**src/rtl/econet_rx_frame_reader.sv**
```systemverilog
// econet_rx_frame_reader
// Reads a good frame out of the circular Econet receive buffer and streams it
// as bytes with a valid/ready handshake. It also clears the buffer's
// frame-valid flag and keeps saturating drop and overrun counters.
//
// Optional build macro: STRIP_FCS_EN. When it is defined, the two trailing FCS
// bytes are not streamed, and frames of two bytes or fewer are dropped.
//
// Ports:
//   sys_clk, reset_n        clock and asynchronous active-low reset
//   frame_valid             good-frame level from the econet_clk domain
//   frame_start/frame_end   frame byte bounds in the buffer (low CNT_WIDTH bits)
//   buf_select/buf_rd       buffer port select (clears the flag) and read strobe
//   buf_addr/buf_data       buffer word address and read data (1-cycle latency)
//   out_byte/out_valid/
//   out_ready/out_last      byte stream to the consumer
//   abort                   abandon the current frame
//   busy                    high in every state except IDLE
//   drop_cnt/ovr_cnt        saturating drop and overrun counters
module econet_rx_frame_reader #(
    parameter int unsigned BUF_BYTES = 512,
    parameter int unsigned CNT_WIDTH = 9,
    parameter int unsigned MAX_LEN   = 256
) (
    input  logic        sys_clk,
    input  logic        reset_n,
    input  logic        frame_valid,
    input  logic [31:0] frame_start,
    input  logic [31:0] frame_end,
    output logic        buf_select,
    output logic        buf_rd,
    output logic [7:0]  buf_addr,
    input  logic [31:0] buf_data,
    output logic [7:0]  out_byte,
    output logic        out_valid,
    input  logic        out_ready,
    output logic        out_last,
    input  logic        abort,
    output logic        busy,
    output logic [7:0]  drop_cnt,
    output logic [7:0]  ovr_cnt
);

    localparam logic [CNT_WIDTH-1:0] PTR_MASK = CNT_WIDTH'(BUF_BYTES - 1);
`ifdef STRIP_FCS_EN
    localparam logic [CNT_WIDTH-1:0] FCS_LEN  = CNT_WIDTH'(2);
`else
    localparam logic [CNT_WIDTH-1:0] FCS_LEN  = CNT_WIDTH'(0);
`endif

    typedef enum logic [2:0] {
        IDLE   = 3'd0,
        CLEAR  = 3'd1,
        FETCH  = 3'd2,
        WAIT   = 3'd3,
        STREAM = 3'd4
    } state_t;

    state_t                 state_q, state_d;
    logic                   fv_meta_q, fv_sync_q, fv_prev_q;
    logic [CNT_WIDTH-1:0]   ptr_q, ptr_d;
    logic [CNT_WIDTH-1:0]   len_q, len_d;
    logic [CNT_WIDTH-1:0]   rem_q, rem_d;
    logic [31:0]            word_q, word_d;
    logic [7:0]             drop_cnt_q, drop_cnt_d;
    logic [7:0]             ovr_cnt_q, ovr_cnt_d;
    logic                   buf_select_q, buf_select_d;
    logic                   buf_rd_q, buf_rd_d;
    logic [7:0]             buf_addr_q, buf_addr_d;
    logic [7:0]             out_byte_q, out_byte_d;
    logic                   out_valid_q, out_valid_d;
    logic                   out_last_q, out_last_d;
    logic                   busy_q, busy_d;

    logic                   fv_rise_c;
    logic                   accept_c;
    logic                   drop_c;
    logic [CNT_WIDTH-1:0]   len_raw_c;
    logic [CNT_WIDTH-1:0]   ptr_inc_c;
    logic                   unused_c;

    // Only the low CNT_WIDTH bits of the frame bounds address the buffer.
    assign unused_c = ^{frame_start[31:CNT_WIDTH], frame_end[31:CNT_WIDTH]};

    // Byte lane extraction, lane 0 = bits 7:0.
    function automatic logic [7:0] lane_sel(input logic [31:0] w, input logic [1:0] s);
        logic [7:0] b;
        unique case (s)
            2'd0:    b = w[7:0];
            2'd1:    b = w[15:8];
            2'd2:    b = w[23:16];
            default: b = w[31:24];
        endcase
        return b;
    endfunction

    assign fv_rise_c = fv_sync_q & ~fv_prev_q;
    assign accept_c  = (state_q == STREAM) & out_valid_q & out_ready;
    // Modular subtraction makes buffer wrap-around implicit.
    assign len_raw_c = (frame_end[CNT_WIDTH-1:0] - frame_start[CNT_WIDTH-1:0]) & PTR_MASK;
    assign ptr_inc_c = (ptr_q + CNT_WIDTH'(1)) & PTR_MASK;

`ifdef STRIP_FCS_EN
    assign drop_c = (len_q <= CNT_WIDTH'(2)) || (32'(len_q) > MAX_LEN);
`else
    assign drop_c = (len_q == '0) || (32'(len_q) > MAX_LEN);
`endif

    // Next-state, datapath and registered-output logic.
    always_comb begin
        state_d    = state_q;
        ptr_d      = ptr_q;
        len_d      = len_q;
        rem_d      = rem_q;
        word_d     = word_q;
        drop_cnt_d = drop_cnt_q;
        ovr_cnt_d  = ovr_cnt_q;
        out_byte_d = out_byte_q;

        unique case (state_q)
            IDLE: begin
                if (fv_rise_c) begin
                    ptr_d   = frame_start[CNT_WIDTH-1:0];
                    len_d   = len_raw_c;
                    rem_d   = len_raw_c - FCS_LEN;
                    state_d = CLEAR;
                end
            end
            CLEAR: begin
                if (drop_c) begin
                    if (drop_cnt_q != 8'hFF) drop_cnt_d = drop_cnt_q + 8'd1;
                    state_d = IDLE;
                end else begin
                    state_d = FETCH;
                end
            end
            FETCH: begin
                state_d = WAIT;
            end
            WAIT: begin
                word_d     = buf_data;
                out_byte_d = lane_sel(buf_data, ptr_q[1:0]);
                state_d    = STREAM;
            end
            STREAM: begin
                if (accept_c) begin
                    ptr_d = ptr_inc_c;
                    rem_d = rem_q - CNT_WIDTH'(1);
                    if (rem_q == CNT_WIDTH'(1)) begin
                        state_d = IDLE;
                    end else if (ptr_inc_c[1:0] == 2'b00) begin
                        state_d = FETCH;
                    end else begin
                        out_byte_d = lane_sel(word_q, ptr_inc_c[1:0]);
                    end
                end
            end
            default: state_d = IDLE;
        endcase

        // A new frame while one is in flight is only counted.
        if (fv_rise_c && (state_q != IDLE) && (ovr_cnt_q != 8'hFF)) begin
            ovr_cnt_d = ovr_cnt_q + 8'd1;
        end

        if (abort) begin
            state_d    = IDLE;
            drop_cnt_d = drop_cnt_q;
            ovr_cnt_d  = ovr_cnt_q;
        end

        // Outputs are registered from the next state so they align with state_q.
        buf_select_d = (state_d == CLEAR) || (state_d == FETCH);
        buf_rd_d     = (state_d == FETCH);
        buf_addr_d   = (state_d == FETCH) ? 8'(ptr_d >> 2) : buf_addr_q;
        out_valid_d  = (state_d == STREAM);
        out_last_d   = (state_d == STREAM) && (rem_d == CNT_WIDTH'(1));
        busy_d       = (state_d != IDLE);
    end

    // State and datapath registers.
    always_ff @(posedge sys_clk or negedge reset_n) begin
        if (!reset_n) begin
            state_q      <= IDLE;
            fv_meta_q    <= 1'b0;
            fv_sync_q    <= 1'b0;
            fv_prev_q    <= 1'b0;
            ptr_q        <= '0;
            len_q        <= '0;
            rem_q        <= '0;
            word_q       <= '0;
            drop_cnt_q   <= '0;
            ovr_cnt_q    <= '0;
            buf_select_q <= 1'b0;
            buf_rd_q     <= 1'b0;
            buf_addr_q   <= '0;
            out_byte_q   <= '0;
            out_valid_q  <= 1'b0;
            out_last_q   <= 1'b0;
            busy_q       <= 1'b0;
        end else begin
            state_q      <= state_d;
            fv_meta_q    <= frame_valid;
            fv_sync_q    <= fv_meta_q;
            fv_prev_q    <= fv_sync_q;
            ptr_q        <= ptr_d;
            len_q        <= len_d;
            rem_q        <= rem_d;
            word_q       <= word_d;
            drop_cnt_q   <= drop_cnt_d;
            ovr_cnt_q    <= ovr_cnt_d;
            buf_select_q <= buf_select_d;
            buf_rd_q     <= buf_rd_d;
            buf_addr_q   <= buf_addr_d;
            out_byte_q   <= out_byte_d;
            out_valid_q  <= out_valid_d;
            out_last_q   <= out_last_d;
            busy_q       <= busy_d;
        end
    end

    assign buf_select = buf_select_q;
    assign buf_rd     = buf_rd_q;
    assign buf_addr   = buf_addr_q;
    assign out_byte   = out_byte_q;
    assign out_valid  = out_valid_q;
    assign out_last   = out_last_q;
    assign busy       = busy_q;
    assign drop_cnt   = drop_cnt_q;
    assign ovr_cnt    = ovr_cnt_q;

endmodule
```
**config.mk**
```make
export PLATFORM = ihp-sg13g2
export DESIGN_NAME = econet_rx_frame_reader
export DESIGN_NICKNAME = d
export VERILOG_FILES = /design/src/rtl/econet_rx_frame_reader.sv
export SDC_FILE = /design/constraint.sdc
export NUM_CORES = 1
export LEC_CHECK = 0
export BUFFER_PORTS_ARGS = -buffer_cell sg13g2_buf_4
export CORE_MARGIN = 30
export CORE_UTILIZATION = 48
export CTS_BUF_LIST = sg13g2_buf_4
export CTS_CLUSTER_DIAMETER = 200
export DETAILED_ROUTE_END_ITERATION = 16
export GPL_TIMING_DRIVEN = 0
export PLACE_DENSITY = 0.79
export SYNTH_ARGS = -nofsm -noshare
export SYNTH_HDL_FRONTEND = slang
export SYNTH_SLANG_ARGS = --single-unit
```
**constraint.sdc**
```tcl
create_clock -name sys_clk -period 1.8 [get_ports sys_clk]
set_clock_uncertainty 0.1 [all_clocks]
set_input_delay 0.36 -clock sys_clk [delete_from_list [all_inputs] [get_ports sys_clk]]
set_output_delay 0.36 -clock sys_clk [all_outputs]
set_load 0.005 [all_outputs]
```
**ihp-sg13g2_excerpts/config.mk**
```make
# From ihp-sg13g2/config.mk (excerpt)
# A value set with ?= is a default, which the design's own settings replace.
export DONT_USE_CELLS += \
sg13g2_lgcp_1 \
sg13g2_sighold \
sg13g2_slgcp_1 \
sg13g2_dfrbp_2
export IO_PLACER_V ?= Metal2
export IO_PLACER_H ?= Metal3
export MIN_ROUTING_LAYER    ?= Metal2
export MAX_ROUTING_LAYER    ?= Metal5
```
**ihp-sg13g2_excerpts/tech.lef**
```lef
# From ihp-sg13g2/lef/sg13g2_tech.lef (excerpt)
LAYER Metal1
  TYPE ROUTING ;
  DIRECTION HORIZONTAL ;
  PITCH 0.42 ;
  WIDTH 0.16 ;
END Metal1
LAYER Metal2
  TYPE ROUTING ;
  DIRECTION VERTICAL ;
  PITCH 0.48 ;
  WIDTH 0.20 ;
END Metal2
LAYER Metal3
  TYPE ROUTING ;
  DIRECTION HORIZONTAL ;
  PITCH 0.42 ;
  WIDTH 0.20 ;
END Metal3
LAYER Metal4
  TYPE ROUTING ;
  DIRECTION VERTICAL ;
  PITCH 0.48 ;
  WIDTH 0.20 ;
END Metal4
LAYER Metal5
  TYPE ROUTING ;
  DIRECTION HORIZONTAL ;
  PITCH 0.42 ;
  WIDTH 0.20 ;
END Metal5
# From ihp-sg13g2/lef/sg13g2_stdcell.lef (excerpt)
SITE CoreSite
  CLASS CORE ;
  SIZE 0.48 BY 3.78 ;
END CoreSite
```
**ihp-sg13g2_excerpts/setRC.tcl**
```tcl
# From ihp-sg13g2/setRC.tcl (excerpt)
# kohm/um and pF/um, for estimates until the routed wires are extracted.
set_layer_rc -layer Metal2 -resistance 2.53519E-03 -capacitance 1.69121E-04
set_layer_rc -layer Metal3 -resistance 1.54329E-03 -capacitance 1.82832E-04
set_layer_rc -layer Metal4 -resistance 6.31424E-04 -capacitance 1.66454E-04
set_layer_rc -layer Metal5 -resistance 6.84051E-04 -capacitance 8.57431E-05
set_wire_rc -signal -resistance 2.07259E-03 -capacitance 1.73072E-04
set_wire_rc -clock -resistance 2.48603E-03 -capacitance 1.44812E-04
```
**ihp-sg13g2_excerpts/cells.lib**
```liberty
/* Parts of the Liberty data used for synthesis and timing (excerpt, values as in the source). It
   holds, for a selection of cell families, the type with the most instances after synthesis of the
   first run. It also covers part of the worst setup path after synthesis of the first run. Some of
   that path's arcs have their delay table, with only the index points near the path's slews and
   loads. Of an arc's conditions, only those that set its delay on the path are kept. Further tables
   are examples, with their first few index points only. Other cells, attributes and tables are
   omitted. */
/* ihp-sg13g2/lib/sg13g2_stdcell_typ_1p20V_25C.lib */
library (sg13g2_stdcell_typ_1p20V_25C) {
  delay_model : table_lookup;
  capacitive_load_unit (1,pf);
  leakage_power_unit : "1pW";
  time_unit : "1ns";
  voltage_unit : "1V";
  nom_temperature : 25;
  nom_voltage : 1.2;
  operating_conditions (sg13g2_stdcell_typ_1p20V_25C) {
    process : 1;
    temperature : 25;
    voltage : 1.2;
  }
  lu_table_template (TIMING_DELAY_7x7ds1) {
    variable_1 : input_net_transition;
    variable_2 : total_output_net_capacitance;
  }
  power_lut_template (passive_POWER_7x1ds1) {
    variable_1 : input_transition_time;
  }
  cell (sg13g2_a21oi_1) {
    area : 9.072;
    cell_leakage_power : 114.477;
    pin (Y) {
      direction : "output";
      function : "!((A1*A2)+B1)";
    }
    pin (A1) {
      direction : "input";
      capacitance : 0.00301392;
    }
    pin (A2) {
      direction : "input";
      capacitance : 0.00304949;
    }
    pin (B1) {
      direction : "input";
      capacitance : 0.00287829;
    }
  }
  cell (sg13g2_a22oi_1) {
    area : 10.8486;
    pin (Y) {
      direction : "output";
      function : "!((A1*A2)+(B1*B2))";
      timing () {
        related_pin : "A1";
        timing_sense : negative_unate;
        timing_type : combinational;
        when : "(A2 * B1)";
        cell_fall (TIMING_DELAY_7x7ds1) {
          index_1 ("0.0966, 0.174");
          index_2 ("0.001, 0.0234, 0.039");
          values ( \
            "0.0760862, 0.181709, 0.246306", \
            "0.0964667, 0.219119, 0.286968" \
          );
        }
      }
    }
    pin (A1) {
      direction : "input";
      capacitance : 0.00310361;
    }
    pin (A2) {
      direction : "input";
      capacitance : 0.00309569;
    }
    pin (B1) {
      direction : "input";
      capacitance : 0.00303787;
    }
    pin (B2) {
      direction : "input";
      capacitance : 0.00301539;
    }
  }
  cell (sg13g2_buf_2) {
    area : 9.072;
    pin (X) {
      direction : "output";
      function : "A";
      timing () {
        related_pin : "A";
        timing_sense : positive_unate;
        timing_type : combinational;
        cell_rise (TIMING_DELAY_7x7ds1) {
          index_1 ("0.0186, 0.0966, 0.174");
          index_2 ("0.001, 0.0468");
          values ( \
            "0.0560683, 0.126202", \
            "0.0935084, 0.164723", \
            "0.117733, 0.190429" \
          );
        }
      }
    }
    pin (A) {
      direction : "input";
      capacitance : 0.00261926;
    }
  }
  cell (sg13g2_dfrbpq_1) {
    area : 48.9888;
    cell_leakage_power : 510.516;
    pin (Q) {
      direction : "output";
      function : "IQ";
    }
    pin (CLK) {
      direction : "input";
      capacitance : 0.00276968;
      internal_power () {
        rise_power (passive_POWER_7x1ds1) {
          index_1 ("0.0186, 0.0966, 0.174");
          values ( \
            "0.0110468, 0.0106605, 0.0106869" \
          );
        }
      }
    }
    pin (D) {
      direction : "input";
      capacitance : 0.00141962;
    }
    pin (RESET_B) {
      direction : "input";
      capacitance : 0.00508666;
    }
    ff (IQ,IQN) {
      clear : "RESET_B'";
      clocked_on : "CLK";
      next_state : "D";
    }
  }
  cell (sg13g2_mux2_1) {
    area : 18.144;
    cell_leakage_power : 246.339;
    pin (X) {
      direction : "output";
      function : "(!S*A0)+(S*A1)";
    }
    pin (A0) {
      direction : "input";
      capacitance : 0.00278055;
    }
    pin (A1) {
      direction : "input";
      capacitance : 0.00288461;
    }
    pin (S) {
      direction : "input";
      capacitance : 0.00505031;
    }
  }
  cell (sg13g2_nand2_1) {
    area : 7.2576;
    cell_leakage_power : 81.2456;
    pin (Y) {
      direction : "output";
      function : "!(A*B)";
    }
    pin (A) {
      direction : "input";
      capacitance : 0.00288593;
    }
    pin (B) {
      direction : "input";
      capacitance : 0.00297812;
    }
  }
  cell (sg13g2_nand3_1) {
    area : 9.072;
    pin (Y) {
      direction : "output";
      function : "!(A*B*C)";
      timing () {
        related_pin : "B";
        timing_sense : negative_unate;
        timing_type : combinational;
        cell_fall (TIMING_DELAY_7x7ds1) {
          index_1 ("0.0186, 0.0966");
          index_2 ("0.001, 0.0234, 0.039");
          values ( \
            "0.0533148, 0.188643, 0.281644", \
            "0.0793009, 0.223065, 0.316535" \
          );
        }
      }
    }
    pin (A) {
      direction : "input";
      capacitance : 0.00287977;
    }
    pin (B) {
      direction : "input";
      capacitance : 0.00300949;
    }
    pin (C) {
      direction : "input";
      capacitance : 0.00297917;
    }
  }
  cell (sg13g2_nor2_1) {
    area : 7.2576;
    cell_leakage_power : 82.9235;
    pin (Y) {
      direction : "output";
      function : "!(A+B)";
    }
    pin (A) {
      direction : "input";
      capacitance : 0.00304068;
    }
    pin (B) {
      direction : "input";
      capacitance : 0.00291906;
    }
  }
  cell (sg13g2_nor2b_2) {
    area : 12.7008;
    pin (Y) {
      direction : "output";
      function : "!(A+!B_N)";
      timing () {
        related_pin : "B_N";
        timing_sense : positive_unate;
        timing_type : combinational;
        cell_fall (TIMING_DELAY_7x7ds1) {
          index_1 ("0.0186, 0.0966");
          index_2 ("0.001, 0.0468");
          values ( \
            "0.0700496, 0.129777", \
            "0.10684, 0.167617" \
          );
        }
      }
    }
    pin (A) {
      direction : "input";
      capacitance : 0.00567165;
    }
    pin (B_N) {
      direction : "input";
      capacitance : 0.00268047;
    }
  }
  cell (sg13g2_or3_1) {
    area : 12.7008;
    pin (X) {
      direction : "output";
      function : "(A+B+C)";
      timing () {
        related_pin : "B";
        timing_sense : positive_unate;
        timing_type : combinational;
        cell_rise (TIMING_DELAY_7x7ds1) {
          index_1 ("0.0186, 0.0966");
          index_2 ("0.001, 0.0234, 0.039");
          values ( \
            "0.0619402, 0.128653, 0.172164", \
            "0.100845, 0.168181, 0.211721" \
          );
        }
      }
    }
    pin (A) {
      direction : "input";
      capacitance : 0.00259423;
    }
    pin (B) {
      direction : "input";
      capacitance : 0.00252763;
    }
    pin (C) {
      direction : "input";
      capacitance : 0.00240308;
    }
  }
}
```
# [The excerpt's cells in the synthesized netlist of the first run]
[synth_cell_usage] lib_cell="dfrbpq_1" n=92 area_um2=4507.0
[synth_cell_usage] lib_cell="nand2_1" n=48 area_um2=348.4
[synth_cell_usage] lib_cell="a21oi_1" n=45 area_um2=408.2
[synth_cell_usage] lib_cell="nor2_1" n=39 area_um2=283.0
[synth_cell_usage] lib_cell="mux2_1" n=37 area_um2=671.3
[synth_cell_usage] lib_cell="nand3_1" n=23 area_um2=208.7
[synth_cell_usage] lib_cell="buf_2" n=8 area_um2=72.6
[synth_cell_usage] lib_cell="or3_1" n=5 area_um2=63.5
[synth_cell_usage] lib_cell="a22oi_1" n=5 area_um2=54.2
[synth_cell_usage] lib_cell="nor2b_2" n=3 area_um2=38.1
[synth_cell_usage] lib_cell="other types (26)" n=207 area_um2=2362.3
[synth_cell_usage] lib_cell="total" n=512 area_um2=9017.4

# [Worst setup path after synthesis of the first run, arc by arc]
# OpenSTA, ideal clock, no wires.
[synth_launch] path_type="in2reg" input_arrival_ns=0.3600
[synth_path_arcs] lib_cell="nor2b_2" arc="B_N to Y" edges="fall to fall" input_slew_ns=0.0000 load_cap_pF=0.0150 arc_delay_ns=0.0794
[synth_path_arcs] lib_cell="a221oi_1" arc="B2 to Y" edges="fall to rise" input_slew_ns=0.0404 load_cap_pF=0.0060 arc_delay_ns=0.1602
[synth_path_arcs] lib_cell="a22oi_1" arc="A1 to Y" edges="rise to fall" input_slew_ns=0.1448 load_cap_pF=0.0022 arc_delay_ns=0.0952
[synth_path_arcs] lib_cell="buf_1" arc="A to X" edges="fall to fall" input_slew_ns=0.0620 load_cap_pF=0.0167 arc_delay_ns=0.1102
[synth_path_arcs] lib_cell="o21ai_1" arc="A1 to Y" edges="fall to rise" input_slew_ns=0.0608 load_cap_pF=0.0027 arc_delay_ns=0.0941
[synth_path_arcs] lib_cell="buf_2" arc="A to X" edges="rise to rise" input_slew_ns=0.0696 load_cap_pF=0.0253 arc_delay_ns=0.1181
[synth_path_arcs] lib_cell="or3_1" arc="B to X" edges="rise to rise" input_slew_ns=0.0635 load_cap_pF=0.0062 arc_delay_ns=0.1000
[synth_path_arcs] lib_cell="nand3_1" arc="B to Y" edges="rise to fall" input_slew_ns=0.0409 load_cap_pF=0.0073 arc_delay_ns=0.0992
[synth_path_arcs] lib_cell="nor4_2" arc="A to Y" edges="fall to rise" input_slew_ns=0.0946 load_cap_pF=0.0014 arc_delay_ns=0.1385
[synth_capture] arrival_time_ns=1.3549 required_ns=1.5632 slack_ns=0.2083

==> summary.md, run 1 <==
| Metric | Value |
|---|---|
| Gr usage total | `0.0682` |
| Clock transition at path regs | `around 0.050 ns` |
| Routed vias | `4,238` |
| Final antenna-violating net count | `0` |
| H-tree levels | `4` |
| CP max stage cell | `or4_1` |
| Sequential area share after synthesis | `0.500` |
| Die height | `197 um` |
| Pin count of the biggest net entering global routing | `17` |
| Logic pwr share | `0.226` |
| Largest cells by area after synthesis | `dfrbpq_1 50%, mux2_1 7.4%, a21oi_1 4.5%, nand2_1 3.9%, mux4_1 3.4%` |
| Xor-xnor portion of the synthesized cell area | `0.0386` |
| Drt wl/cell | `30.2 um` |
| Setup TNS | `0 ns` |
| GPL Wtd Cong | `between 0.5 and 0.6` |
| Max Root-Sink Buffers | `2` |
| FF+latch count, synth | `between 90 and 100` |
| Vias per inst | `about 6.4` |
| Element type at the critical path end | `flip-flop` |
| Placed instance count | `~630` |
| Tcrit/Tclk final | `0.972` |
| Total power | `0.00591 W` |
| Fmax | `between 500 and 600 MHz` |
| Metal4 GRT Util | `0.00136` |
| Largest family of logic cells by synthesized area | `simple AND/OR/NAND/NOR gates` |
| Complex-gate fraction of the synthesized area | `0.106` |
| Starting DRT DRC Count | `177` |
| Count leader, synth | `dfrbpq_1` |
| Switching portion of total power | `0.213` |
| Max Slew Vio Count | `0` |
| Worst-skew pair later-pin latency | `between 0.2 and 0.3 ns` |
| Reg2Reg Depth | `10` |
| Mux share of post-synthesis cell area | `0.108` |
| WS Path Type | `flip-flop to flip-flop` |
| Ys flop type | `dfrbpq_1` |
| Clk sink count | `92` |
| Reg-to-reg startpoint | `state_q[1]$_DFF_PN0_` |
| Initial core utilization | `0.484` |
| Cell count after synthesis | `between 500 and 600` |
| Critical path peak fanout | `8` |
| Register-to-register setup slack | `a little over 0.05 ns` |
| GRT Metal3 Usage | `0.113` |
| Finished Layout Cells | `between 600 and 700` |
| Yosys top cell area share | `0.500` |
| CP max stage delay | `~0.25 ns` |
| Hold Path Origin | `frame_valid` |
| Worst Tran Pin Value | `a little over 0.5 ns` |
| Root Driver | `buf_4` |
| Max-cap violations | `0` |
| Metal2 GRT Util | `0.164` |
| Final wirelength | `20,000 um` |
| Static leakage | `558 nW` |
| Worst path bufs/invs | `3` |
| Metal2 Wirelength | `between 10,000 and 15,000 um` |
| Number of buffers added on ports | `86` |
| Post-synth cell types | `36` |
| Type of origin of the critical path | `flip-flop` |
| Final hold violations | `0` |
| DRC viols | `0` |
| Die ar. | `~39,000 um2` |
| Hold endpoint | `fv_meta_q$_DFF_PN0_` |
| Commonest cells post-synth | `92 x dfrbpq_1, 48 x nand2_1, 45 x a21oi_1, 39 x nor2_1, 37 x mux2_1` |
| First-pass GRT wire length | `about 30,000 um` |
| GRT overflow | `0` |
| Final number of setup-violating endpoints | `0` |
| TritonRoute pass-1 iters | `4` |
| Hold Crit Depth | `1` |
| Ant diodes | `0` |
| Die X | `197 um` |
| Synthesis warning total | `1` |
| Cell Rows | `36` |
| Area leader, netlist | `dfrbpq_1` |
| Initial antenna violation count | `0` |
| Layout Nets | `761` |
| Clock power share | `0.136` |
| Hpwl dp | `16,000 um` |
| Total core area | `~19,000 um2` |
| Most Frequent Cell on Critical Path | `buf_4` |
| Max-fanout violation count | `1` |
| Tightest Hold Check Type | `input port to flip-flop` |
| TritonCTS Buffers | `17` |
| Seq pwr share | `0.637` |
| Net load switching power | `0.00126 W` |
| Share of layout cells above drive strength 1 | `0.218` |
| Syn avg cell area | `around 18 um2` |
| Peak supply drop | `0.00946 V` |
| CP Cell Sequence | `buf_4 > buf_4 > nand2b_2 > or4_1 > nor3_2 > buf_1 > nor2_1 > a221oi_1 > nand4_1 > nor4_2` |
| Violated checks | `fanout limit` |
| Multi-input gate area | `a little over 4000 um2` |
| Storage cell area | `4510 um2` |
| Num tapcells | `0` |
| # fillers | `between 900 and 1,000` |
| Crit-path leading delay family | `simple AND/OR/NAND/NOR gates` |
| # IOs | `138` |
| Syn Nets | `about 600` |
| Arrival time worst endpoint | `1.80 ns` |
| Worst endpoint required time | `1.85 ns` |
| Simple logic cell fraction of the synthesized area | `0.202` |
| Slew margin rel. | `0.796` |
| Reg-to-Reg End | `out_last$_DFF_PN0_` |
| Syn-to-layout area delta | `21.5%` |
| Metal4 WL | `between 500 and 600 um` |
| CTS tree | `done` |
| Pint | `approximately 0.0046 W` |
| Post-Syn Area | `between 9000 and 10,000 um2` |
| Status | `complete, but fails checks` |
| Gr busiest metal | `Metal2` |
| PwrDens | `about 540 nW/um2` |
| Vias in the first global route | `between 4,000 and 5,000` |
| Metal3 wire len | `~9400 um` |
| Final min period | `approximately 1.7 ns` |
## kinds of logic (layout without fill, tap and decap cells)
logic type | Yosys count | after routing
AND/OR/NAND/NOR | 204 | 204
AO/OA/AOI/OAI | 96 | 96
flip-flops | 92 | 92
buffers and inverters | 50 | 200
multiplexers | 45 | 45
XOR/XNOR | 24 | 24
other | 1 | 1
## power groups by stage
stage               Sequential, W  Combinational (W)  Clock [W]
finish                    0.00377            0.00134   0.000806
global route              0.00381            0.00145   0.000891
CTS                       0.00376            0.00133   0.000820
detailed placement        0.00380            0.00131          0
global placement          0.00378            0.00125          0
floorplan                 0.00374           0.000723          0
## registers in the layout (all words and copies together), names as in the netlist
name	cells
rem_q	9
state_q	2
out_byte	8
fv_sync_q	1
len_q	9
word_q	24
fv_meta_q	1
buf_rd	1
busy	1
buf_select	1
out_last	1
fv_prev_q	1
ptr_q	9
out_valid	1
drop_cnt	8
ovr_cnt	8
buf_addr	7
## how the worst max path moves through the flow
stage                                    endpoint                  from  depth (start not counted)
after global placement         out_last$_DFF_PN0_        frame_start[0]                         10
after detailed placement     len_q[8]$_DFFE_PN0P_  state_q[1]$_DFF_PN0_                         13
final                          out_last$_DFF_PN0_  state_q[1]$_DFF_PN0_                         10
after global routing           out_last$_DFF_PN0_  state_q[1]$_DFF_PN0_                         10
after CTS                 buf_addr[6]$_DFFE_PN0P_  ptr_q[1]$_DFFE_PN0P_                         10
after floorplan                out_last$_DFF_PN0_        frame_start[0]                          9
## cells in the final DEF, fill, tap and decap left out, types with 16 or more instances in the layout
master    instances
nand3_1          23
buf_4           109
nand2_1          48
o21ai_1          30
xnor2_1          18
buf_2            16
buf_1            52
inv_1            19
nand2b_1         25
a21oi_1          45
mux2_1           37
dfrbpq_1         92
nor2_1           38
## what timing repair did
action	4_1_cts	5_1_grt
setup buffers	1	6
hold endpoints to repair	0	0
hold buffers	0	0
pin swaps	1	8
gates resized for setup	11	12
setup endpoints to repair	25	22
## cell type report
cell class	instances	share of cell area
repair buffers	129	0.147
plain buffers	35	0.0310
flip-flops and latches	92	0.411
clock buffers	17	0.0225
tie cells	1	0.000662
multi-input cells	369	0.378
inverters	15	0.00745
clock inverters	4	0.00199
## metrics by stage
step	instance area, um2	setup WS, ns	utilization	hold WS (ns)
detailed placement	10500	-0.435	0.565	0.0888
global route	11000	-0.0217	0.588	0.0158
CTS	10800	0.00988	0.582	0.0412
floorplan	9020	0.208	-	0.0836
finish	11000	0.0506	0.588	0.0578
global placement	10300	-0.0463	0.551	0.0849
## routing by layer
layer	vias to the layer above	part of all wire
Metal2	1997	0.51
Metal3	80	0.47
Metal1	2161	-
Metal5	-	0
Metal4	0	0.025
Power figures use the tool's default switching activity.
==> run 2, diff against run 1 <==
--- a/config.mk
+++ b/config.mk
@@ -13,6 +13,7 @@
 export DETAILED_ROUTE_END_ITERATION = 16
 export GPL_TIMING_DRIVEN = 0
 export PLACE_DENSITY = 0.79
+export RECOVER_POWER = 25
 export SYNTH_ARGS = -nofsm -noshare
 export SYNTH_HDL_FRONTEND = slang
 export SYNTH_SLANG_ARGS = --single-unit
==> run 2 against run 1 <==
Effect of this change:
- the flow still finishes with violations (fanout limit)
- via count about the same
- clock-buffer cell count unchanged
- first-iteration DRC count unchanged
- sequential share of layout area unchanged
- critical path type unchanged
- critical endpoint unchanged
==> summary.md, run 2 (synthesis results as in run 1) <==
| Metric | Value |
|---|---|
| Status | `complete, but fails checks` |
| Violated checks | `fanout limit` |
| Hpwl dp | `16,000 um (unchanged)` |
| Root Driver | `buf_4` |
| Slew margin rel. | `0.796 (unchanged)` |
| Initial core utilization | `0.484 (unchanged)` |
| Final antenna-violating net count | `0 (unchanged)` |
| Post-Layout Inst Area | `11,000 um2 (unchanged)` |
| Die height | `197 um (unchanged)` |
| # fillers | `951 (unchanged)` |
| Vias in the first global route | `4,345 (unchanged)` |
| TritonCTS Buffers | `17 (unchanged)` |
| PwrDens | `539 nW/um2 (about the same)` |
| Most common cell after layout, fill and taps aside | `buf_4` |
| Multi-input gate area | `4140 um2 (unchanged)` |
| First-pass GRT wire length | `30,100 um (unchanged)` |
| CTS Hold Bufs | `0 (unchanged)` |
| Storage cell area | `4510 um2 (unchanged)` |
| Ant diodes | `0 (unchanged)` |
| Setup slack after layout | `0.0504 ns (-0.000209 ns)` |
| Max Root-Sink Buffers | `2 (unchanged)` |
| Die X | `197 um (unchanged)` |
| Total core area | `18,600 um2 (unchanged)` |
| Final min period | `1.75 ns (+0.000209 ns)` |
| Type of origin of the critical path | `flip-flop` |
| Arrival time worst endpoint | `1.80 ns (about the same)` |
| Peak supply drop | `0.00946 V (about the same)` |
| Placed Area | `10,500 um2 (unchanged)` |
| Die ar. | `38,800 um2 (unchanged)` |
| Worst endpoint required time | `1.85 ns (about the same)` |
| Layout Nets | `761 (unchanged)` |
| DRC viols | `0 (unchanged)` |
| Metal2 Wirelength | `10,100 um (-0.22%)` |
| Clock transition at path regs | `0.05 ns (about the same)` |
| Max-fanout violation count | `1 (unchanged)` |
| Worst Tran Pin Value | `0.512 ns (unchanged)` |
| Final hold violations | `0 (unchanged)` |
| Pin count of the biggest net entering global routing | `17 (unchanged)` |
| Routed vias | `4,241 (+0.071%)` |
| WS Path Type | `flip-flop to flip-flop` |
| Most frequent cells in the layout | `107 x buf_4, 92 x dfrbpq_1, 52 x buf_1` |
| Max FFs per register | `24 (unchanged)` |
| Share of layout cells above drive strength 1 | `0.215 (-0.00302)` |
| Metal3 wire len | `9390 um (about the same)` |
| Cell Rows | `36 (unchanged)` |
| Top reg by flops | `word_q` |
| CTS tree | `done` |
| Max Slew Vio Count | `0 (unchanged)` |
| Final Util | `0.588 (unchanged)` |
| Vias per inst | `6.41 (about the same)` |
| Starting DRT DRC Count | `177 (unchanged)` |
| TritonRoute pass-1 iters | `4 (unchanged)` |
| Critical path peak fanout | `8 (unchanged)` |
| GRT overflow | `0 (unchanged)` |
| Element type at the critical path end | `flip-flop` |
| GPL Wtd Cong | `0.553 (unchanged)` |
| Tcrit/Tclk final | `0.972 (about the same)` |
| Metal4 WL | `510 um (+0.79%)` |
| Dpl ws | `-0.435 ns (unchanged)` |
| Worst-skew pair later-pin latency | `0.29 ns (about the same)` |
| H-tree levels | `4 (unchanged)` |
| Final number of setup-violating endpoints | `0 (unchanged)` |
| Num tapcells | `0 (unchanged)` |
| # IOs | `138 (unchanged)` |
| Max-cap violations | `0 (unchanged)` |
| Initial antenna violation count | `0 (unchanged)` |
| Fmax | `572 MHz (about the same)` |
| Clk sink count | `92 (unchanged)` |
| Gr usage total | `0.0682 (unchanged)` |
| Tightest Hold Check Type | `flip-flop to flip-flop` |
| Static leakage | `557 nW (about the same)` |
| Drt wl/cell | `30.2 um (about the same)` |
| Final wirelength | `20,000 um (about the same)` |
| Syn-to-layout area delta | `21.5% (unchanged)` |
| Number of buffers added on ports | `86 (unchanged)` |
-- run 2: cell count changes in the layout (fill, tap and decap cells not counted), sizes merged --
cell / change
dlygate4sd2: +2
buf: -2
-- run 2: what timing repair did --
action / in CTS / in global routing
endpoints found under the hold margin: 0 / 0
gates resized for setup: 11 / 12
pin swaps: 1 / 8
setup buffers: 1 / 6
setup endpoints to repair: 25 / 22
-- run 2: layout make-up --
cell class / instances / area share
Inverter: 15 / 0.00745
Sequential cell: 92 / 0.411
Timing Repair Buffer: 129 / 0.147
Clock buffer: 17 / 0.0225
Multi-Input combinational cell: 369 / 0.378
Buffer: 35 / 0.0310
Clock inverter: 4 / 0.00199
Tie cell: 1 / 0.000662
-- run 2: per-layer routing --
| layer | vias to the layer above | share of wire | GRT usage |
|---|---|---|---|
| Metal1 | 2161 | - | - |
| Metal2 | 1998 | 0.50 | 0.164 |
| Metal3 | 82 | 0.47 | 0.113 |
| Metal4 | 0 | 0.026 | 0.00136 |
| Metal5 | - | 0 | 0 |
-- run 2: worst max-delay path, stage by stage, from the launching register on --
cell and delay (ns):
dfrbpq_1 0.18, buf_4 0.07, buf_4 0.09, nand2b_2 0.15, or4_1 0.25, nor3_2 0.17, buf_1 0.13, nor2_1 0.05
a221oi_1 0.17, nand4_1 0.16, nor4_2 0.10
-- run 2: per-stage QoR --
stage / hold WS, ns / TNS, ns / std cells / total power (W)
3_3_place_gp: 0.0849 / -0.0463 / 598 / 0.00502
6_report: 0.0997 / 0 / 662 / 0.00591
4_1_cts: 0.0412 / 0 / 656 / 0.00591
3_5_place_dp: 0.0888 / -3.54 / 634 / 0.00510
2_1_floorplan: 0.0836 / 0 / 512 / 0.00446
5_1_grt: 0.114 / -0.0224 / 662 / 0.00615
-- run 2: final timing paths --
kind	start	end	slack, ns	depth (start not counted)
max in group asynchronous	reset_n	word_q[14]$_DFFE_PN0P_	0.70	4
min	fv_meta_q$_DFF_PN0_	fv_sync_q$_DFF_PN0_	0.1	0
max reg2reg	state_q[1]$_DFF_PN0_	out_last$_DFF_PN0_	0.05	10
min reg2reg	fv_meta_q$_DFF_PN0_	fv_sync_q$_DFF_PN0_	0.1	0
max	state_q[1]$_DFF_PN0_	out_last$_DFF_PN0_	0.05	10
min in group asynchronous	reset_n	buf_addr[6]$_DFFE_PN0P_	0.57	3
-- run 2: power breakdown --
part	switching, W	internal [W]
Combinational	0.000571	0.000766
Clock	0.000453	0.000352
Sequential	0.000235	0.00353
Total	0.00126	0.00465
==> run 3, diff against run 2 <==
--- a/config.mk
+++ b/config.mk
@@ -12,7 +12,8 @@
 export CTS_CLUSTER_DIAMETER = 200
 export DETAILED_ROUTE_END_ITERATION = 16
 export GPL_TIMING_DRIVEN = 0
-export PLACE_DENSITY = 0.79
+export MAX_ROUTING_LAYER = Metal4
+export PLACE_DENSITY = 0.81
 export RECOVER_POWER = 25
 export SYNTH_ARGS = -nofsm -noshare
 export SYNTH_HDL_FRONTEND = slang
==> run 3 against run 2 <==
Effect of this change:
- the flow still finishes with violations (fanout limit)
- non-clock buffer count up 8
- total power about the same
- hold slack better by 0.0043 ns
- fmax up 1.8%
- flip-flop and latch count unchanged
- routed wire length up 0.93%
- combinational power about the same
- critical path type unchanged
- largest power group unchanged
- highest routed layer unchanged
==> summary.md, run 3 (synthesis results as in run 1) <==
| Metric | Value |
|---|---|
| Final Util | `0.593 (+0.00478)` |
| DRC viols | `0 (unchanged)` |
| Peak supply drop | `0.00615 V (-35%)` |
| Hpwl dp | `16,200 um (+1.3%)` |
| Arrival time worst endpoint | `1.77 ns (-0.03 ns)` |
| Worst-skew pair later-pin latency | `0.29 ns (about the same)` |
| Tightest Hold Check Type | `flip-flop to flip-flop` |
| Vias per inst | `6.44 (+0.58%)` |
| Vias in the first global route | `4,361 (+0.37%)` |
| Root Driver | `buf_4` |
| Static leakage | `553 nW (-0.67%)` |
| Final wirelength | `20,200 um (+0.93%)` |
| Die ar. | `38,800 um2 (unchanged)` |
| Syn-to-layout area delta | `22.5%` |
| Drt wl/cell | `30.1 um (-0.28%)` |
| Die X | `197 um (unchanged)` |
| Hold Path Origin | `fv_meta_q$_DFF_PN0_` |
| Pin count of the biggest net entering global routing | `17 (unchanged)` |
| Num tapcells | `0 (unchanged)` |
| TritonCTS Buffers | `17 (unchanged)` |
| Final antenna-violating net count | `0 (unchanged)` |
| Register-to-register setup slack | `0.08 ns (+0.03 ns)` |
| Hold endpoint | `fv_sync_q$_DFF_PN0_` |
| Tcrit/Tclk final | `0.955 (-0.0170)` |
| Setup slack after layout | `0.0810 ns (+0.0306 ns)` |
| Worst endpoint required time | `1.85 ns (about the same)` |
| Max Root-Sink Buffers | `2 (unchanged)` |
| Final hold violations | `0 (unchanged)` |
| Clk sink count | `92 (unchanged)` |
| Gr usage total | `0.0962 (+0.0280)` |
| Cell Rows | `36 (unchanged)` |
| Max FFs per register | `24 (unchanged)` |
| Initial core utilization | `0.484 (unchanged)` |
| Number of buffers added on ports | `86 (unchanged)` |
| Critical path peak fanout | `8 (unchanged)` |
| Share of layout cells above drive strength 1 | `0.212 (-0.00256)` |
| Element type at the critical path end | `flip-flop` |
| GPL Wtd Cong | `0.693 (+25%)` |
| Reg-to-Reg End | `out_last$_DFF_PN0_` |
| Top reg by flops | `word_q` |
| H-tree levels | `4 (unchanged)` |
| Layout Nets | `769 (+1.1%)` |
| WS Path Type | `flip-flop to flip-flop` |
| First-pass GRT wire length | `30,500 um (+1.2%)` |
| Most common cell after layout, fill and taps aside | `buf_4` |
| # IOs | `138 (unchanged)` |
| Dpl ws | `-0.499 ns (-0.0644 ns)` |
| Hold Crit Depth | `0 (unchanged)` |
| Starting DRT DRC Count | `238 (+34%)` |
| Max Slew Vio Count | `0 (unchanged)` |
| Worst Tran Pin Value | `0.536 ns (+0.0241 ns)` |
| Final number of setup-violating endpoints | `0 (unchanged)` |
| Worst hold slack | `0.104 ns (+0.00434 ns)` |
| Max-cap violations | `0 (unchanged)` |
| Total core area | `18,600 um2 (unchanged)` |
| Placed Area | `10,500 um2 (-0.14%)` |
| Slew margin rel. | `0.786 (-0.00963)` |
| Status | `complete, but fails checks` |
| Final min period | `1.72 ns (-0.0306 ns)` |
| Die height | `197 um (unchanged)` |
| CTS tree | `done` |
| GRT overflow | `0 (unchanged)` |
| Type of origin of the critical path | `flip-flop` |
| Fmax | `582 MHz (+1.8%)` |
| Post-Layout Inst Area | `11,000 um2 (+0.81%)` |
| Ant diodes | `0 (unchanged)` |
| Reg-to-reg startpoint | `state_q[1]$_DFF_PN0_` |
| Routed vias | `4,317 (+1.8%)` |
| Reg2Reg Depth | `9 (-1)` |
| Clock transition at path regs | `0.05 ns (about the same)` |
| Max-fanout violation count | `1 (unchanged)` |
| Initial antenna violation count | `0 (unchanged)` |
| TritonRoute pass-1 iters | `4 (unchanged)` |
| PwrDens | `535 nW/um2 (-0.74%)` |
| Violated checks | `fanout limit` |
| Most frequent cells in the layout | `106 x buf_4, 92 x dfrbpq_1, 61 x buf_1` |
==> run 3: cell types whose count changed in the layout (fill, tap and decap cells not counted), sizes merged <==
cell         delta
buf             +9
dlygate4sd2     -1
==> run 3: power by group <==
| group | switching [W] | internal [W] | total [W] |
|---|---|---|---|
| registers | 0.000240 | 0.00353 | 0.00377 |
| logic | 0.000581 | 0.000778 | 0.00136 |
| clock network | 0.000430 | 0.000351 | 0.000782 |
| total | 0.00125 | 0.00466 | 0.00591 |
==> run 3: how the worst max path moves through the flow <==
stage                               startpoint                 endpoint  slack [ns]
after floorplan                 frame_start[0]       out_last$_DFF_PN0_        0.21
after global placement          frame_start[0]       out_last$_DFF_PN0_       -0.04
after detailed placement  state_q[1]$_DFF_PN0_     len_q[8]$_DFFE_PN0P_       -0.50
after CTS                   rem_q[4]$_DFF_PN0_  out_byte[5]$_DFFE_PN0P_        0.03
after global routing       out_valid$_DFF_PN0_  out_byte[6]$_DFFE_PN0P_       -0.02
final                     state_q[1]$_DFF_PN0_       out_last$_DFF_PN0_        0.08
==> run 3: stage by stage <==
step | setup TNS (ns) | std cells | total power (W)
global placement | -0.0416 | 598 | 0.00502
global route | -0.0627 | 670 | 0.00618
floorplan | 0 | 512 | 0.00446
finish | 0 | 670 | 0.00591
detailed placement | -4.45 | 632 | 0.00512
CTS | 0 | 655 | 0.00591
==> run 3: what timing repair did <==
| action | CTS | global route |
|---|---|---|
| setup endpoints to repair | 30 | 18 |
| hold buffers | 0 | 0 |
| setup buffers | 2 | 15 |
| pin swaps | 2 | 14 |
| gates resized for setup | 14 | 14 |
==> run 3: critical path: stages (launching register included) <==
cell      delay [ns]
dfrbpq_1        0.18
buf_4           0.08
buf_8           0.08
nand2b_2        0.13
or4_1           0.24
nor3_2          0.18
nor2_1          0.08
a221oi_1        0.20
nand4_1         0.16
nor4_2          0.16
==> run 3: per-layer routing <==
layer,track usage,vias up,routed length [um]
Metal1,-,2175,-
Metal2,0.163,1984,9750
Metal3,0.118,158,9560
Metal4,0.00170,0,879
Metal5,-,-,0
==> run 3: layout make-up <==
class	instances	area (um2)
Buffer	35	343
Clock buffer	17	247
Clock inverter	4	21.8
Fill cell	940	7570
Inverter	15	81.6
Multi-Input combinational cell	369	4140
Sequential cell	92	4510
Tie cell	1	7.26
Timing Repair Buffer	137	1700
